$ cat config.mk
export PLATFORM = ihp-sg13g2
export DESIGN_NAME = div_result_display
export DESIGN_NICKNAME = d
export VERILOG_FILES = /design/src/rtl/divdisp_pkg.sv /design/src/rtl/seg7_decode.sv /design/src/rtl/div_result_display.sv
export SDC_FILE = /design/constraint.sdc
export NUM_CORES = 1
export LEC_CHECK = 0
export ABC_AREA = 1
export ABC_CLOCK_PERIOD_IN_PS = 1370
export BUFFER_PORTS_ARGS = -buffer_cell sg13g2_buf_2
export CAP_MARGIN = 15
export CORE_MARGIN = 20
export CORE_UTILIZATION = 40
export DETAILED_ROUTE_END_ITERATION = 10
export PLACE_DENSITY_LB_ADDON = 0.1
export SYNTH_ARGS = -nofsm -noshare
export SYNTH_HDL_FRONTEND = slang
export SYNTH_HIERARCHICAL = 1
export SYNTH_SLANG_ARGS = --single-unit
$ cat constraint.sdc
create_clock -name clk -period 1.37 [get_ports clk]
set_clock_uncertainty 0.1 [all_clocks]
set_input_delay 0.137 -clock clk [delete_from_list [all_inputs] [get_ports clk]]
set_output_delay 0.137 -clock clk [all_outputs]
set_load 0.01 [all_outputs]
$ cat src/rtl/divdisp_pkg.sv
// Shared types and segment constants for the divider result display.
// Output polarity follows DIVDISP_ACTIVE_LOW_EN (defined: common-anode, active-low).
package divdisp_pkg;

  typedef enum logic {
    BLANK = 1'b0,
    SHOW  = 1'b1
  } state_t;

  localparam logic [6:0] SEG_0 = 7'h3F;
  localparam logic [6:0] SEG_1 = 7'h06;
  localparam logic [6:0] SEG_2 = 7'h5B;
  localparam logic [6:0] SEG_3 = 7'h4F;
  localparam logic [6:0] SEG_4 = 7'h66;
  localparam logic [6:0] SEG_5 = 7'h6D;
  localparam logic [6:0] SEG_6 = 7'h7D;
  localparam logic [6:0] SEG_7 = 7'h07;
  localparam logic [6:0] SEG_8 = 7'h7F;
  localparam logic [6:0] SEG_9 = 7'h6F;
  localparam logic [6:0] SEG_A = 7'h77;
  localparam logic [6:0] SEG_B = 7'h7C;
  localparam logic [6:0] SEG_C = 7'h39;
  localparam logic [6:0] SEG_D = 7'h5E;
  localparam logic [6:0] SEG_E = 7'h79;
  localparam logic [6:0] SEG_F = 7'h71;

`ifdef DIVDISP_ACTIVE_LOW_EN
  localparam logic [6:0] SEG_OFF = 7'h7F;
  localparam logic [1:0] AN_OFF  = 2'b11;
`else
  localparam logic [6:0] SEG_OFF = 7'h00;
  localparam logic [1:0] AN_OFF  = 2'b00;
`endif

endpackage

$ cat src/rtl/seg7_decode.sv
// Combinational hex digit to active-high 7-segment pattern {g,f,e,d,c,b,a}.
module seg7_decode
  import divdisp_pkg::*;
(
  input  logic [3:0] i_val,
  output logic [6:0] o_seg
);

  // Hex lookup
  always_comb begin
    o_seg = SEG_0;
    case (i_val)
      4'h0:    o_seg = SEG_0;
      4'h1:    o_seg = SEG_1;
      4'h2:    o_seg = SEG_2;
      4'h3:    o_seg = SEG_3;
      4'h4:    o_seg = SEG_4;
      4'h5:    o_seg = SEG_5;
      4'h6:    o_seg = SEG_6;
      4'h7:    o_seg = SEG_7;
      4'h8:    o_seg = SEG_8;
      4'h9:    o_seg = SEG_9;
      4'hA:    o_seg = SEG_A;
      4'hB:    o_seg = SEG_B;
      4'hC:    o_seg = SEG_C;
      4'hD:    o_seg = SEG_D;
      4'hE:    o_seg = SEG_E;
      4'hF:    o_seg = SEG_F;
      default: o_seg = SEG_0;
    endcase
  end

endmodule

$ cat src/rtl/div_result_display.sv
// Captures divider quotient/remainder on done rising edge and multiplexes them
// onto a two-digit 7-segment display. DIVDISP_ACTIVE_LOW_EN selects active-low outputs.
module div_result_display
  import divdisp_pkg::*;
#(
  parameter int WIDTH       = 3,
  parameter int REFRESH_DIV = 16
) (
  input  logic             clk,
  input  logic             rst,
  input  logic [WIDTH-1:0] D,
  input  logic [WIDTH-1:0] M,
  input  logic             done,
  output logic [6:0]       seg,
  output logic [1:0]       an,
  output logic             valid
);

  localparam int CW = (REFRESH_DIV > 2) ? $clog2(REFRESH_DIV) : 1;
  localparam logic [CW-1:0] CNT_MAX = CW'(REFRESH_DIV - 1);

  state_t        r_state;
  state_t        w_state_nxt;
  logic          r_done_q;
  logic [3:0]    r_d;
  logic [3:0]    r_m;
  logic [CW-1:0] r_cnt;
  logic          r_sel;
  logic          w_cap;
  logic          w_wrap;
  logic [3:0]    w_digit;
  logic [6:0]    w_seg_dec;
  logic [6:0]    w_seg_nxt;
  logic [1:0]    w_an_nxt;

  assign w_cap   = done & ~r_done_q;
  assign w_wrap  = (r_cnt == CNT_MAX);
  assign w_digit = r_sel ? r_m : r_d;

  seg7_decode u_dec (
    .i_val (w_digit),
    .o_seg (w_seg_dec)
  );

  // FSM state register
  always_ff @(posedge clk or negedge rst) begin
    if (!rst) r_state <= BLANK;
    else      r_state <= w_state_nxt;
  end

  // FSM next state: only reset leaves SHOW
  always_comb begin
    w_state_nxt = r_state;
    case (r_state)
      BLANK:   w_state_nxt = w_cap ? SHOW : BLANK;
      SHOW:    w_state_nxt = SHOW;
      default: w_state_nxt = BLANK;
    endcase
  end

  // Capture registers, edge detect and refresh timing; capture wins over wrap
  always_ff @(posedge clk or negedge rst) begin
    if (!rst) begin
      r_done_q <= 1'b0;
      r_d      <= 4'h0;
      r_m      <= 4'h0;
      r_cnt    <= '0;
      r_sel    <= 1'b0;
      valid    <= 1'b0;
    end else begin
      r_done_q <= done;
      if (w_cap) begin
        r_d   <= 4'(D);
        r_m   <= 4'(M);
        valid <= 1'b1;
        r_cnt <= '0;
        r_sel <= 1'b0;
      end else if (r_state == SHOW) begin
        if (w_wrap) begin
          r_cnt <= '0;
          r_sel <= ~r_sel;
        end else begin
          r_cnt <= r_cnt + CW'(1);
        end
      end
    end
  end

  // Active-high display value before the output register
  always_comb begin
    w_seg_nxt = 7'h00;
    w_an_nxt  = 2'b00;
    if (r_state == SHOW) begin
      w_seg_nxt = w_seg_dec;
      w_an_nxt  = r_sel ? 2'b01 : 2'b10;
    end else begin
      w_seg_nxt = 7'h00;
      w_an_nxt  = 2'b00;
    end
  end

  // Output register, polarity applied here only
  always_ff @(posedge clk or negedge rst) begin
    if (!rst) begin
      seg <= SEG_OFF;
      an  <= AN_OFF;
    end else begin
`ifdef DIVDISP_ACTIVE_LOW_EN
      seg <= ~w_seg_nxt;
      an  <= ~w_an_nxt;
`else
      seg <= w_seg_nxt;
      an  <= w_an_nxt;
`endif
    end
  end

endmodule

==> impl_metrics.toml, run 1 <==
[yosys]
synth_area_um2 = 2020
synth.area.top_cells = "dfrbpq_1 (56%), mux2_1 (8.1%), nand2_1 (7.2%)"
synth_most_common_cell = "dfrbpq_1"
ys_seq_area_share_pct = 55.9
ys_warn_count = 4
syn_inst = 116
yosysUniqueCellTypes = 21
ys_top_cells_by_count = "dfrbpq_1 (23), nand2_1 (20), inv_1 (17), mux2_1 (9), nor2_1 (8)"
synthFlopType = "dfrbpq_1"
synth_largest_area_cell = "dfrbpq_1"
synth-seq-cells = 23
syn-mean-instance-area_um2 = 17.4
syn-num-nets = 125
yosys.area.top_type_share_pct = 55.9

[route]
post_drt_wl_per_cell_um = 18.7
ant_nets = 0
drc_errors = 0
highest-signal-layer = "Metal4"
drtIter0Drc = 21
route.layer.metal2.wl_mm = 1.37
vias_per_cell = 5.18
routed_wl_mm = 2.71
metal4_length_um = 21
drt_pass1_iterations = 4
dr_wl_metal3_mm = 1.32
vias = 751

[layout]
multi_input_area_um2 = 689
num-nets-final = 155
fin_area_um2 = 2250
diodes = 0
regArea_um2 = 1130
fill_cells = 310
synthToLayoutAreaGrowth_pct = 11.4
fin_util_pct = 46.8
post_route_cells_drive_above_1_share_pct = 22.8

[sta]
worst_pin_slew_ns = 0.200
rsz0062_at_grt = "no"
min_period_ns = 1.16
maxSlewHeadroom_pct = 92.0
drv_slew = 0
tns_ns = 0
fmax_mhz = 859
setup_viol = 0
drv_fanout = 0
timing.final.crit_share_pct = 85.0
hold_viol_final = 0

[power]
power_density_nw_per_um2 = 718
clkPwrFrac_pct = 17.1
ir_worst_vdd_mv = 5.21
p_seq_share_pct = 65.8
pwr-share-comb_pct = 17.1
p_int_mw = 1.30
swShare_pct = 19.3
switchingPower_mw = 0.311
p_leak_nw = 167

[global_routing]
antenna_found_initial = 0
grt_max_degree = 10
grt_pass1_vias = 819
grt-ovfl-total = 0
grt_pass1_wl_mm = 4.49
grtUsageTotal_pct = 3.38

[clock_network]
numCtsBuffers = 5
cts-root-buf = "buf_4"
clockBufferDepth = 2
clkLatencyLatePin_ns = 0.19
cts_sinks = 23
cts-htree-levels = 2
path_clk_slew_ns = 0.04
cts_tree = "done"

[placed_design]
dpl_cell_area_um2 = 2150
port_buffers = 18
dp_hpwl_mm = 2.11
gp_congestion = 0.493

[critical_path]
worstPathArrival_ns = 1.14
end_kind = "register"
critPathMaxFanout = 8
cp_common_cell = "inv_1"
crit_slowest_cell = "mux2_1"
worstPathRequired_ns = 1.35
crit_chain = "mux2_1, inv_1, a21oi_1, o21ai_1, nand2_1, inv_1"
max_stage_delay_ns = 0.29
start_kind = "register"
critical_path_class = "reg -> reg"

[flow_run]
cap_viol_max_count = 0

[floorplanning]
die_w_um = 111
pin_count = 19
core_um2 = 4800
start_util_pct = 42.0
die_h_um = 111
die-area_um2 = 12300
n_tap_cell = 0
row_count = 18

[run_status]
status = "finished, final reports clean"

[hold_path]
hp-class = "in -> reg"
-- flip-flops by register name (all words and copies together), names as in the netlist --
register,flops
r_state,1
an,2
r_d,3
valid,1
r_cnt,4
r_m,3
r_done_q,1
seg,7
r_sel,1
-- final cells by class --
type / instances / area share (%)
clock buffer: 5 / 3.23
clock inverter: 1 / 0.242
inverter: 19 / 5.09
multi-input combinational: 70 / 30.7
sequential: 23 / 50.2
tie: 1 / 0.323
timing repair buffer: 26 / 10.3
-- cell usage in the layout, fill, tap and decap left out, types with 4 or more instances in the layout --
master / instances
nor2b_1: 5
nand2_2: 4
nand3_1: 6
nor3_1: 4
nand2_1: 20
buf_1: 7
dfrbpq_1: 23
mux2_1: 9
buf_2: 18
inv_1: 18
buf_4: 5
o21ai_1: 6
nor2_1: 8
-- layer usage --
metal | up-vias | global-route usage (%)
Metal1 | 437 | -
Metal2 | 307 | 8.10
Metal3 | 7 | 5.72
Metal4 | 0 | 0
Metal5 | - | 0
-- what timing repair did --
action                    4_1_cts  5_1_grt
hold endpoints to repair        1        0
setup buffers                   0        0
gates resized for setup         0        0
hold buffers                    1        0
-- metrics by stage --
step | total power [mW] | hold slack, ns | worst slack (ns) | std cells
floorplan | 1.28 | 0.0692 | 0.319 | 116
global placement | 1.34 | 0.146 | 0.270 | 138
detailed placement | 1.35 | 0.149 | 0.218 | 138
CTS | 1.63 | 0.0246 | 0.195 | 145
global route | 1.69 | 0.0184 | 0.0989 | 145
finish | 1.61 | 0.0325 | 0.206 | 145
-- path summary, 6_finish.rpt --
kind	from	endpoint	slack (ns)	cells past startpoint
min in group asynchronous	rst	r_m[0]$_DFFE_PN0P_	0.07	1
min reg2reg	valid$_DFFE_PN0P_	valid$_DFFE_PN0P_	0.20	1
max reg2reg	r_sel$_DFFE_PN0P_	seg[6]$_DFF_PN0_	0.21	6
max in group asynchronous	rst	r_cnt[0]$_DFFE_PN0P_	0.75	3
max	r_sel$_DFFE_PN0P_	seg[6]$_DFF_PN0_	0.21	6
min	M[1]	r_m[1]$_DFFE_PN0P_	0.03	2
-- kinds of logic (layout without fill, tap and decap cells) --
| kind of cell | after synthesis | after routing | share of synthesized area [%] |
|---|---|---|---|
| and+or+nand+nor | 53 | 53 | 22.2 |
| DFF | 23 | 23 | 55.9 |
| buffers and inverters | 22 | 51 | 9.54 |
| muxes | 9 | 9 | 8.10 |
| AOI/OAI and AO/OA | 7 | 7 | 3.15 |
| other | 1 | 1 | 0.360 |
| xor gates and xnor gates | 1 | 1 | 0.720 |
-- worst max-delay path, delay by kind of cell, from the launching register on --
| kind | cells | cell delay, ns |
|---|---|---|
| and+or+nand+nor | 1 | 0.07 |
| muxes | 1 | 0.29 |
| DFF | 1 | 0.27 |
| buffers and inverters | 2 | 0.14 |
| AOI/OAI and AO/OA | 2 | 0.18 |
-- power groups by stage --
stage	Clock, mW	Combinational [mW]	Sequential, mW
after floorplan	0	0.202	1.08
after global placement	0	0.272	1.07
after detailed placement	0	0.275	1.07
after CTS	0.287	0.278	1.06
after global routing	0.309	0.311	1.07
final	0.276	0.275	1.06
No activity file was read; power rests on OpenSTA's default activity.
==> inputs of run 2 (changes only) <==
ABC_CLOCK_PERIOD_IN_PS = 1150   (was 1370)
clock period = 1.15 ns   (was 1.37 ns; I/O delays follow)
==> run 2 against run 1 <==
Against the previous run: register-to-register slack lost 0.099 ns; clock-buffer cell count stayed put; critical path depth unchanged; non-clock buffer count up 5; worst hold slack worse by 0.016 ns; cell area grew 3.5%; global-route usage rose by 0.084 points; sequential share of layout area decreased by 1.6 points; power up 20%; maximum frequency increased by 12%; clock power grew 18%; worst setup slack got worse by 0.099 ns.
==> impl_metrics.toml, run 2 (synthesis results as in run 1) <==
[run_status]
status = "finished, final reports clean"

[clock_network]
cts-htree-levels = 2
clockBufferDepth = 2
numCtsBuffers = 5
cts-root-buf = "buf_4"
cts_sinks = 23
clkLatencyLatePin_ns = 0.19
cts_tree = "done"
path_clk_slew_ns = 0.04

[critical_path]
end_kind = "register"
reg2regPathDepth = 6
start_kind = "register"
critPathMaxFanout = 6
worstPathRequired_ns = 1.12
worstPathArrival_ns = 1.02
critical_path_class = "reg -> reg"

[sta]
fmax_mhz = 958
worst_pin_slew_ns = 0.200
drv_fanout = 0
maxSlewHeadroom_pct = 92.0
setup_viol = 0
hold_viol_final = 0
timing.final.crit_share_pct = 90.7
rsz0062_at_grt = "no"
drv_slew = 0
tns_ns = 0
fin_ws_ns = 0.107
min_period_ns = 1.04

[layout]
top_register = "seg"
layout_commonest_cell = "dfrbpq_1"
largestRegisters = "seg (7), r_cnt (4)"
post_route_cells_drive_above_1_share_pct = 25.3
num-nets-final = 160
regArea_um2 = 1130
fill_cells = 298
fin_util_pct = 48.4
largest_reg_flops = 7
multi_input_area_um2 = 693
diodes = 0
synthToLayoutAreaGrowth_pct = 15.3
fin_area_um2 = 2320
final_cell_mix = "dfrbpq_1 (22), nand2_1 (20), buf_2 (19)"

[global_routing]
grt_pass1_wl_mm = 4.56
grtUsageTotal_pct = 3.47
grt_max_degree = 10
grt_pass1_vias = 771
antenna_found_initial = 0
grt-ovfl-total = 0

[route]
route.layer.metal2.wl_mm = 1.50
drc_errors = 0
drtIter0Drc = 26
drt_pass1_iterations = 4
ant_nets = 0
vias = 771
post_drt_wl_per_cell_um = 18.7
routed_wl_mm = 2.80
vias_per_cell = 5.14
metal4_length_um = 32
dr_wl_metal3_mm = 1.27

[placed_design]
port_buffers = 18
dp_hpwl_mm = 2.17
gp_congestion = 0.492
dp_slack_ns = 0.0850
dpl_cell_area_um2 = 2170

[floorplanning]
pin_count = 19
start_util_pct = 42.0
row_count = 18
n_tap_cell = 0
die_h_um = 111
die_w_um = 111
die-area_um2 = 12300
core_um2 = 4800

[power]
switchingPower_mw = 0.374
power_density_nw_per_um2 = 834
p_leak_nw = 164
ir_worst_vdd_mv = 4.82
p_seq_share_pct = 65.2
clkPwrFrac_pct = 16.8
p_int_mw = 1.56
swShare_pct = 19.3
pwr-share-comb_pct = 18.0

[flow_run]
cap_viol_max_count = 0

[hold_path]
worstHoldPathCells = 2
hp-class = "in -> reg"
-- run 2: final cells by class --
class                      count  share of cell area (%)
sequential                    23                    48.6
inverter                      19                    4.92
multi-input combinational     70                    29.8
tie                            1                   0.312
clock inverter                 1                   0.234
timing repair buffer          31                    13.0
clock buffer                   5                    3.12
-- run 2: per-layer routing --
layer	part of all wire [%]	global-route usage [%]
Metal5	0	0
Metal4	1.1	0
Metal3	45	5.99
Metal2	53	8.14
-- run 2: power by group through the flow --
stage	Sequential (mW)	Clock (mW)	Combinational (mW)
after global routing	1.27	0.380	0.393
after global placement	1.27	0	0.331
final	1.26	0.326	0.349
after CTS	1.26	0.342	0.339
after floorplan	1.28	0	0.241
after detailed placement	1.28	0	0.336
-- run 2: critical path: stages, from the launching register on --
cell	delay, ns
dfrbpq_2	0.20
mux2_1	0.19
buf_2	0.14
a21oi_1	0.08
o21ai_1	0.11
nand2_1	0.07
inv_1	0.03
-- run 2: timing repair --
item	4_1_cts	5_1_grt
hold buffers	1	3
gates resized for setup	0	3
endpoints found under the hold margin	1	3
setup endpoints to repair	0	3
setup buffers	0	1
-- run 2: worst paths after layout --
check	from	slack, ns	end
worst max-delay path	r_sel$_DFFE_PN0P_	0.11	seg[6]$_DFF_PN0_
worst min-delay path	D[2]	0.02	r_d[2]$_DFFE_PN0P_
worst max register to register	r_sel$_DFFE_PN0P_	0.11	seg[6]$_DFF_PN0_
worst min register to register	valid$_DFFE_PN0P_	0.20	valid$_DFFE_PN0P_
max in group asynchronous	rst	0.58	r_m[2]$_DFFE_PN0P_
min in group asynchronous	rst	0.05	r_m[0]$_DFFE_PN0P_
-- run 2: metrics by stage --
stage	hold WS, ns	instances	total power, mW
CTS	0.00206	146	1.94
global route	0.00214	150	2.05
detailed placement	0.128	139	1.61
finish	0.0166	150	1.94
floorplan	0.0472	116	1.52
global placement	0.126	139	1.60
==> inputs of run 3 (changes only) <==
SYNTH_HIERARCHICAL = not set   (was 1)
==> run 3 against run 2 <==
Against the previous run: worst hold slack improved by 0.023 ns; non-clock buffer count increased by 2; clock power decreased by 24%; routed wire length decreased by 6.1%; core utilization increased by 4.5 points; power decreased by 12%; global-route usage increased by 0.20 points; clock-buffer cell count unchanged; register-to-register slack improved by 0.08 ns; critical path type is now in -> reg.
==> impl_metrics.toml, run 3 <==
[placed_design]
port_buffers = 18
gp_congestion = 0.474
dp_slack_ns = 0.222
dp_hpwl_mm = 2.04

[critical_path]
worstPathRequired_ns = 1.12
critical_path_class = "in -> reg"
start_kind = "input pin"
crit_chain = "dlygate4sd3_1, buf_2, nand2b_2, buf_1, inv_1, nor3_1"
max_stage_delay_ns = 0.36
crit_slowest_cell = "dlygate4sd3_1"
critPathMaxFanout = 7
end_kind = "register"
worstPathArrival_ns = 0.95

[sta]
setup_viol = 0
fmax_mhz = 1010
fin_ws_ns = 0.165
hold_viol_final = 0
timing.final.crit_share_pct = 85.7
maxSlewHeadroom_pct = 91.6
worst_pin_slew_ns = 0.212
tns_ns = 0
min_period_ns = 0.985
drv_fanout = 0
drv_slew = 0
rsz0062_at_grt = "no"

[yosys]
synth_area_um2 = 1730
synth_largest_area_cell = "dfrbpq_1"
synth.area.top_cells = "dfrbpq_1 (65%), nand2_1 (8.4%), a21oi_1 (5.8%)"
syn_inst = 96
yosys.area.top_type_share_pct = 65.1
ys_warn_count = 1
syn-num-nets = 105
synth-seq-cells = 23
ys_top_cells_by_count = "dfrbpq_1 (23), nand2_1 (20), inv_1 (13), a21oi_1 (11), nor2_1 (10)"
synth_most_common_cell = "dfrbpq_1"
ys_seq_area_share_pct = 65.1
yosysUniqueCellTypes = 16
syn-mean-instance-area_um2 = 18.0
synthFlopType = "dfrbpq_1"

[power]
p_leak_nw = 126
ir_worst_vdd_mv = 8.52
finalPower_mw = 1.71
power_density_nw_per_um2 = 816

[route]
drtIter0Drc = 35
drc_errors = 0
post_drt_wl_per_cell_um = 19.8
vias = 721
ant_nets = 0
vias_per_cell = 5.42
drt_pass1_iterations = 4
routed_wl_mm = 2.63

[layout]
num-nets-final = 143
fill_cells = 229
largest_reg_flops = 7
final_cell_mix = "dfrbpq_1 (23), buf_2 (23), nand2_1 (20)"
largestRegisters = "seg (7), r_cnt (4)"
synthToLayoutAreaGrowth_pct = 20.8
post_route_cells_drive_above_1_share_pct = 18.8
top_register = "seg"
diodes = 0

[global_routing]
antenna_found_initial = 0
grt-ovfl-total = 0
grt_max_degree = 9
grt_pass1_wl_mm = 4.28
grtUsageTotal_pct = 3.67
grt_pass1_vias = 699

[clock_network]
cts_sinks = 23
numCtsBuffers = 5
cts_tree = "done"
path_clk_slew_ns = 0.07
clkLatencyLatePin_ns = 0.20
cts-htree-levels = 2
cts-root-buf = "buf_2"
cts_setup_buffers = 0
clockBufferDepth = 2

[hold_path]
hp-class = "in -> async"

[flow_run]
cap_viol_max_count = 0

[floorplanning]
start_util_pct = 43.8
die_h_um = 106
die-area_um2 = 11200
row_count = 16
pin_count = 19
n_tap_cell = 0
die_w_um = 106
core_um2 = 3950

[run_status]
status = "finished, final reports clean"
-- run 3: cell type report --
cell class              count  area (um^2)  share of cell area (%)
inverters                  14         78.0                    3.73
clock buffers               5         45.4                    2.17
repair buffers             33          336                    16.1
multi-input cells          57          499                    23.9
flip-flops and latches     23         1130                    53.9
clock inverters             1         5.44                   0.260
-- run 3: timing repair --
action                     CTS  global route
hold buffers                 6             1
gates resized for setup      0             1
setup endpoints to repair    0             1
hold endpoints to repair     6             1
-- run 3: path summary, 6_finish.rpt --
kind                                         to  slack [ns]  cells past startpoint               from
setup reg to reg               seg[3]$_DFF_PN0_        0.19                      6  r_sel$_DFFE_PN0P_
hold / removal               r_done_q$_DFF_PN0_        0.04                      1                rst
min in group clk              valid$_DFFE_PN0P_        0.20                      1  valid$_DFFE_PN0P_
hold reg to reg               valid$_DFFE_PN0P_        0.20                      1  valid$_DFFE_PN0P_
max in group asynchronous      seg[3]$_DFF_PN0_        0.63                      2                rst
setup / recovery           r_cnt[3]$_DFFE_PN0P_        0.16                      6               done
-- run 3: critical path: cells and delay by family --
family        cells  cell delay (ns)
buf+inv           4             0.63
simple gates      2             0.20
-- run 3: cells by family after synthesis --
kind of cell           after synthesis  synth area share [%]
AO/OA/AOI/OAI                       15                  8.49
multiplexers                         2                  2.10
flip-flops                          23                  65.1
AND/OR/NAND/NOR                     40                  17.9
buffers and inverters               16                  6.39
-- run 3: power breakdown --
group | switching, mW | internal (mW) | total [mW]
Sequential | 0.0272 | 1.20 | 1.22
Combinational | 0.124 | 0.109 | 0.233
Clock | 0.159 | 0.0896 | 0.248
-- run 3: layer usage --
| metal | track usage (%) | wire length, um | vias up |
|---|---|---|---|
| Metal5 | 0 | 0 | - |
| Metal3 | 5.75 | 1220 | 11 |
| Metal1 | - | - | 403 |
| Metal4 | 0 | 18 | 0 |
| Metal2 | 9.40 | 1390 | 307 |
-- run 3: per-stage QoR --
| step | utilization, % | instance area, um^2 | instances | hold slack, ns |
|---|---|---|---|---|
| floorplan | - | 1730 | 96 | 0.0472 |
| global placement | 48.6 | 1920 | 120 | 0.112 |
| detailed placement | 48.6 | 1920 | 120 | 0.116 |
| CTS | 52.4 | 2070 | 132 | 0.00603 |
| global route | 52.9 | 2090 | 133 | 0.0294 |
| finish | 52.9 | 2090 | 133 | 0.0391 |
